`config.mk`:
```
export PLATFORM = ihp-sg13g2
export DESIGN_NAME = hub75_scan_scheduler
export DESIGN_NICKNAME = d
export VERILOG_FILES = /design/src/rtl/hub75_scan_scheduler.sv
export SDC_FILE = /design/constraint.sdc
export NUM_CORES = 1
export LEC_CHECK = 0
export ABC_AREA = 1
export BUFFER_PORTS_ARGS = -buffer_cell sg13g2_buf_4
export CORE_ASPECT_RATIO = 1.4
export CORE_MARGIN = 20
export CORE_UTILIZATION = 30
export DETAILED_ROUTE_END_ITERATION = 12
export PLACE_DENSITY = 0.46
export SLEW_MARGIN = 20
export SYNTH_ARGS = -nofsm -noshare
export SYNTH_HDL_FRONTEND = slang
export SYNTH_SLANG_ARGS = --single-unit
```
`constraint.sdc`:
```
create_clock -name clk_in -period 1.1 [get_ports clk_in]
set_input_delay 0.11 -clock clk_in [delete_from_list [all_inputs] [get_ports clk_in]]
set_output_delay 0.11 -clock clk_in [all_outputs]
set_load 0.02 [all_outputs]
```
`src/rtl/hub75_scan_scheduler.sv`:
```
// rtl/hub75_scan_scheduler.sv - HUB75 row/latch/OE sequencer with BCM planes
// Shifts the next (row, plane) through the shift engine while the current plane is lit.
module hub75_scan_scheduler #(
   parameter int SCAN_RATE      = 32,
   parameter int BIT_PLANES     = 3,
   parameter int BASE_OE_CYCLES = 8,
   parameter int BLANK_CYCLES   = 2
) (
   input  logic                          clk_in,
   input  logic                          rst_in,
   input  logic                          enable,
   input  logic                          shift_done,
   output logic                          shift_start,
   output logic [$clog2(SCAN_RATE)-1:0]  shift_row,
   output logic [$clog2(BIT_PLANES)-1:0] shift_plane,
   output logic [$clog2(SCAN_RATE)-1:0]  hub75_addr,
   output logic                          hub75_latch,
   output logic                          hub75_oe,
   output logic                          frame_done,
   output logic                          busy
);
   localparam int RW = $clog2(SCAN_RATE);
   localparam int PW = $clog2(BIT_PLANES);
   localparam int CW = $clog2(BASE_OE_CYCLES << (BIT_PLANES - 1)) + 1;
   localparam logic [RW-1:0] ROW_LAST   = RW'(SCAN_RATE - 1);
   localparam logic [PW-1:0] PLANE_LAST = PW'(BIT_PLANES - 1);
   localparam logic [CW-1:0] BLANK_LOAD = CW'(BLANK_CYCLES - 1);

   typedef enum logic [2:0] {S_IDLE, S_PRIME, S_BLANK, S_LATCH, S_DISPLAY} state_t;

   state_t        state, state_nxt;
   logic [RW-1:0] srow, srow_nxt, drow, drow_nxt, adv_row;
   logic [PW-1:0] splane, splane_nxt, dplane, dplane_nxt, adv_plane;
   logic [CW-1:0] cnt, cnt_nxt;
   logic          pending, pending_nxt, shifted, shifted_nxt;
   logic          shift_start_nxt, latch_nxt, oe_nxt, frame_done_nxt;
   logic [RW-1:0] shift_row_nxt, addr_nxt;
   logic [PW-1:0] shift_plane_nxt;
   logic          sd_valid;

   // A done pulse coincident with our own start pulse cannot belong to that request.
   assign sd_valid = shift_done & ~shift_start;

   always_comb begin
      adv_plane = splane + 1'b1;
      adv_row   = srow;
      if (splane == PLANE_LAST) begin
         adv_plane = '0;
         adv_row   = (srow == ROW_LAST) ? '0 : srow + 1'b1;
      end
   end

   always_comb begin
      state_nxt       = state;
      srow_nxt        = srow;
      splane_nxt      = splane;
      drow_nxt        = drow;
      dplane_nxt      = dplane;
      cnt_nxt         = cnt;
      pending_nxt     = pending;
      shifted_nxt     = shifted;
      shift_start_nxt = 1'b0;
      shift_row_nxt   = shift_row;
      shift_plane_nxt = shift_plane;
      addr_nxt        = hub75_addr;
      latch_nxt       = 1'b0;
      oe_nxt          = 1'b1;
      frame_done_nxt  = 1'b0;
      case (state)
         S_IDLE: begin
            if (enable) begin
               state_nxt       = S_PRIME;
               srow_nxt        = '0;
               splane_nxt      = '0;
               shift_start_nxt = 1'b1;
               shift_row_nxt   = '0;
               shift_plane_nxt = '0;
            end
         end
         S_PRIME: begin
            if (sd_valid) begin
               state_nxt = S_BLANK;
               cnt_nxt   = BLANK_LOAD;
            end
         end
         S_BLANK: begin
            if (cnt == BLANK_LOAD) addr_nxt = srow;
            if (cnt == '0) begin
               state_nxt = S_LATCH;
               latch_nxt = 1'b1;
            end else begin
               cnt_nxt = cnt - 1'b1;
            end
         end
         S_LATCH: begin
            state_nxt   = S_DISPLAY;
            drow_nxt    = srow;
            dplane_nxt  = splane;
            oe_nxt      = 1'b0;
            cnt_nxt     = CW'(BASE_OE_CYCLES) << splane;
            shifted_nxt = 1'b0;
            pending_nxt = enable;
            if (enable) begin
               srow_nxt        = adv_row;
               splane_nxt      = adv_plane;
               shift_start_nxt = 1'b1;
               shift_row_nxt   = adv_row;
               shift_plane_nxt = adv_plane;
            end
         end
         S_DISPLAY: begin
            if (sd_valid) shifted_nxt = 1'b1;
            if (cnt > CW'(1)) begin
               cnt_nxt = cnt - 1'b1;
               oe_nxt  = 1'b0;
            end else begin
               // Plane time is spent; hold blanked until the next plane is shifted.
               cnt_nxt = '0;
               if (shifted || sd_valid || !pending) begin
                  frame_done_nxt = (drow == ROW_LAST) && (dplane == PLANE_LAST);
                  if (pending) begin
                     state_nxt = S_BLANK;
                     cnt_nxt   = BLANK_LOAD;
                  end else begin
                     state_nxt = S_IDLE;
                  end
               end
            end
         end
         default: state_nxt = S_IDLE;
      endcase
   end

   always_ff @(posedge clk_in) begin
      if (rst_in) begin
         state       <= S_IDLE;
         srow        <= '0;
         splane      <= '0;
         drow        <= '0;
         dplane      <= '0;
         cnt         <= '0;
         pending     <= 1'b0;
         shifted     <= 1'b0;
         shift_start <= 1'b0;
         shift_row   <= '0;
         shift_plane <= '0;
         hub75_addr  <= '0;
         hub75_latch <= 1'b0;
         hub75_oe    <= 1'b1;
         frame_done  <= 1'b0;
         busy        <= 1'b0;
      end else begin
         state       <= state_nxt;
         srow        <= srow_nxt;
         splane      <= splane_nxt;
         drow        <= drow_nxt;
         dplane      <= dplane_nxt;
         cnt         <= cnt_nxt;
         pending     <= pending_nxt;
         shifted     <= shifted_nxt;
         shift_start <= shift_start_nxt;
         shift_row   <= shift_row_nxt;
         shift_plane <= shift_plane_nxt;
         hub75_addr  <= addr_nxt;
         hub75_latch <= latch_nxt;
         hub75_oe    <= oe_nxt;
         frame_done  <= frame_done_nxt;
         busy        <= (state_nxt != S_IDLE);
      end
   end
endmodule

```
## Yosys cells after proc, flatten, opt, wreduce, memory -nomap -nowiden

Cells that the tools add are included.

- Register bits: 35
- Bits in latches: 0
- Bits in writable memories: 0
- Bits in read-only memories: 0
- Bits of input ports: 4
- Output and inout bits: 17
- Word-level logic and storage cells: 87
- Memories: 0

- Add/subtract/negate cells: 3
- Multiply operators: 0
- Divide/modulo/power cells: 0
- Magnitude comparators: 1
- Equal/unequal tests: 15
- Shift-type cells: 1
- Muxes and demuxes: 28
- Bitwise operators: 6
- Reduce and logical (&&, ||, !) cells: 19

Operators by type and width:

| cell | count |
|---|---|
| $pmux W6 S4 | 1 |
| $mux W5 | 4 |
| $mux W6 | 3 |
| $mux W3 | 5 |
| $pmux W3 S5 | 1 |
| $eq A5 B5 Y1 const B | 2 |
| $ne A2 B2 Y1 const B | 5 |
| $pmux W5 S2 | 1 |
| $mux W2 | 4 |
| $eq A3 B2 Y1 const B | 2 |
| $eq A6 B1 Y1 const B | 1 |
| $gt A6 B1 Y1 const B | 1 |
| $logic_not A6 Y1 | 1 |
| $mux W1 | 6 |
| $reduce_and A3 Y1 | 2 |
| $reduce_or A2 Y1 | 3 |
| $shl A4 B2 Y6 const A | 1 |
| $sub A6 B1 Y6 const B | 1 |
| $add A5 B1 Y5 const B | 1 |
| $not A1 Y1 | 5 |
| $eq A2 B2 Y1 const B | 2 |
| $pmux W1 S2 | 2 |
| $pmux W2 S2 | 1 |
| $reduce_and A2 Y1 | 2 |
| other kinds (14) | 16 |

## Depth between registers and ports, before layout

- Depth in word-level cells: 8
- Mapped depth: 10
- Depth with buffers taken out: 10

## Least setup slack after synthesis

Ideal clock, no wire load.

- Path type: flip-flop to flip-flop
- Start point: register splane[1]
- End point: register srow[1]
- Library setup time: 0.121 ns
- Arrival time: 0.785 ns
- Required time: 0.979 ns
- Slack: 0.194 ns
- Cell stages (with the launch flop): 10
- Path buffers: 0
- Clock period less this slack: 0.906 ns
- Cells stage by stage: dfrbpq_1 > inv_1 > nor2_1 > nor2b_2 > nand2_2 > nand2_2 > inv_4 > nor2b_2 > nor2_1 > nor2_1

- Cells in the longest elaborated chain, start to end: 3

RTL lines:

| element | line | source |
|---|---|---|
| start, declared | 33 | `logic [PW-1:0] splane, splane_nxt, dplane, dplane_nxt, adv_plane;` |
| start signal, assigned | 155 | `splane <= splane_nxt;` |
| $eq A2 B2 Y1 | 47 | `if (splane == PLANE_LAST) begin` |
| $ne A3 B3 Y1 (no line) | - |  |
| $reduce_and A4 Y1 (no line) | - |  |
| end signal, assigned | 154 | `srow <= srow_nxt;` |
| end, declared | 32 | `logic [RW-1:0] srow, srow_nxt, drow, drow_nxt, adv_row;` |

No other way between the ends.
A chain may end at the register's enable or synchronous reset.

==> flow_summary.toml <==
[worst_setup_path]
r2r-start = "state[1]"
path_max_fanout = 6
critical_path_required_ps = 1200
path_class = "in2reg"
cp.arrival_ps = 1120
startpoint_type = "input port"
crit_path_top_delay_cell = "dlygate4sd3_1"
critPathMaxStageDelay_ps = 360
crit_buf_inv = 5
critPathCaptureType = "flip-flop"
crit_top_cell = "buf_1"
ff2ff_path_depth = 8
rr_endpoint = "cnt[4]"
cp_cell_sequence = "dlygate4sd3_1, buf_4, inv_1, buf_1, buf_1, o21ai_1, a21oi_1"
r2r_setup_slack_ps = 90
cpLargestDelayFamily = "buffers and inverters"

[min_path]
min_from = "enable"
worstHoldEndpoint = "shift_start"
hold_class = "in2reg"
worstHoldPathCells = 3

[placed_design]
place_ws_ps = 13.20
portBuffers = 20
place_congestion = 0.4882
place_area_mm2 = 0.003968
dp_hpwl_um = 5061

[global_routing]
first_global_vias = 1603
track_usage_pct = 4.521
grt_max_degree = 9
antenna_found_initial = 0
grt_pass1_wl_um = 9907
grt-ovfl-total = 0

[logic_synthesis]
netlist_area_mm2 = 0.003304
synth-seq-cells = 35
avgSynthCellArea_um2 = 14.62
seq_area_frac_synth_pct = 51.89
synth.distinct_cells = 25
synth-main-ff-cell = "dfrbpq_1"
yosysWarningCount = 1
syn_inst = 226

[timing]
final.period_utilization_pct = 92.44
skew_ps = 6.869
finalMaxSlewViolations = 0
hold_viol = 0
max_freq_mhz = 983.5
slew_headroom_pct = 93.00
finalSetupViolCount = 0
drv_fanout = 0
setup_slack_ps = 83.18
rsz0062_at_grt = "no"
worst_hold_slack_ps = 155.0
setup_tns_ps = 0
tightest_slew_ps = 175.4
timing.final.crit_period_ps = 1017

[die]
std_cell_rows = 32
start_util_pct = 30.93
coreArea_mm2 = 0.01068
die_x_um = 128.7
die_y_um = 164.2
tap_cells = 0
dieArea_mm2 = 0.02113
io_pins = 21

[detailed_routing]
firstDrtPassIters = 4
drt-initial-drc-count = 53
drc = 0
vias = 1615
wirelength_um = 6425
via_per_inst = 5.095
drt-wirelength-per-cell_um = 20.27
postRouteAntennaNets = 0

[final_layout]
antenna_cells = 0
multi_input_area_mm2 = 0.001388
design_area_mm2 = 0.004195
drive_above_1_share_pct = 17.03
seq_area_mm2 = 0.001716
nets = 318
n_fill_cell = 719
area_delta_synth_final_pct = 26.96

[power]
p_comb_share_pct = 15.2
vdd_drop_max_v = 0.007756
switching_share_pct = 21.24
leakage_nw = 416.0
switching_power_mw = 0.6199
seqPwrFrac_pct = 62.8
pwr-share-clk_pct = 22.0
p_int_mw = 2.298
p_per_area_mw_per_mm2 = 695.8

[cts]
cts_buffer_depth = 2
clk_pin_slew_ps = 40
cts_root_buffer = "buf_4"
clkSinkCount = 35
h-tree-depth = 3
clkLatencyLatePin_ps = 230
numCtsBuffers = 9
cts_tree = "built"

[run]
maxCapViolations = 0

[status]
status = "complete, no violations"
[stage by stage]
step           instances  util [%]  total power, mW
2_1_floorplan        260         -            2.142
3_3_place_gp         297     37.14            2.289
3_5_place_dp         297     37.14            2.290
4_1_cts              311     38.65            2.945
5_1_grt              317     39.27            3.063
6_report             317     39.27            2.919
[cell families (layout without fill, tap and decap cells)]
group                  Yosys count  in the layout  share of synthesized area, %
other                            1             35                        0.2197
AND/OR/NAND/NOR                113            113                         28.17
buffers and inverters           31             88                         6.315
flip-flops                      35             35                         51.89
AO/OA/AOI/OAI                   42             42                         11.64
XOR/XNOR                         4              4                         1.757
[placed cells by master, fill, tap and decap left out, drive strengths merged]
cell type,netlist,final
nand4,1,1
a21oi,24,24
inv,26,31
buf,5,56
nand3,9,9
nor3,2,2
tiehi,1,35
a21o,1,1
dlygate4sd3,0,1
nor4,1,1
o21ai,17,17
nand3b,1,1
nor2,36,36
nor2b,8,8
xnor2,4,4
nand2,52,52
nand2b,2,2
dfrbpq,35,35
and3,1,1
[flip-flops by register name, summed over array words and instances (netlist names)]
name	flops
busy	1
cnt	6
dplane	2
drow	5
frame_done	1
hub75_addr	5
hub75_latch	1
hub75_oe	1
pending	1
shift_start	1
shifted	1
splane	2
srow	5
state	3
[worst max path at each step]
stage / from / end / slack, ps / cells past startpoint
2_1_floorplan: splane[1] / srow[1] / 190 / 9
3_5_place_dp: state[1] / hub75_addr[3] / 10 / 8
5_1_grt: state[1] / hub75_addr[3] / 3 / 8
6_report: rst_in / drow[1] / 80 / 7
3_3_place_gp: state[1] / hub75_addr[2] / 3 / 8
4_1_cts: state[1] / hub75_addr[3] / 30 / 8
[routing by layer]
| layer | GRT usage [%] | wire length [µm] | up-vias |
|---|---|---|---|
| Metal1 | - | - | 891 |
| Metal4 | 0 | 131 | 0 |
| Metal2 | 12.45 | 3782 | 702 |
| Metal5 | 0 | 0 | - |
| Metal3 | 6.340 | 2511 | 22 |
[tightest hold or removal path, cell delays in order]
cell and delay (ps):
buf_4 60, nand3_1 80, a21oi_1 80
[cells in the mapped netlist (2+ instances only)]
master,count,share of area [%]
dfrbpq_1,35,52
a21oi_1,24,6.6
nor3_1,2,0.55
nand2b_1,2,0.55
nand3_1,9,2.5
nor2_2,6,2.0
nand2_1,45,9.9
nor2_1,30,6.6
nor2b_2,2,0.77
xnor2_1,4,1.8
o21ai_1,17,4.7
nand2_2,7,2.3
buf_2,3,0.82
inv_4,3,0.99
nor2b_1,6,1.6
inv_1,22,3.6
[power by group through the flow]
stage | sequential, mW | clock (mW) | combinational, mW
3_5_place_dp | 1.85 | 0 | 0.436
4_1_cts | 1.83 | 0.673 | 0.440
3_3_place_gp | 1.85 | 0 | 0.435
5_1_grt | 1.84 | 0.729 | 0.499
6_report | 1.83 | 0.642 | 0.445
2_1_floorplan | 1.87 | 0 | 0.273
[cell type report]
type                       count  area share (%)
clock buffer                   9           3.114
sequential                    35           40.92
timing repair buffer          48           12.37
clock inverter                 5          0.6488
inverter                      26           3.806
multi-input combinational    159           33.09
tie                           35           6.055
[what timing repair did]
item | CTS | global route
setup buffers | 0 | 5
resized for setup | 1 | 4
hold endpoints to repair | 0 | 1
setup endpoints to repair | 3 | 13
pin swaps | 1 | 2
hold buffers | 0 | 1
(Power assumes the default switching activity.)
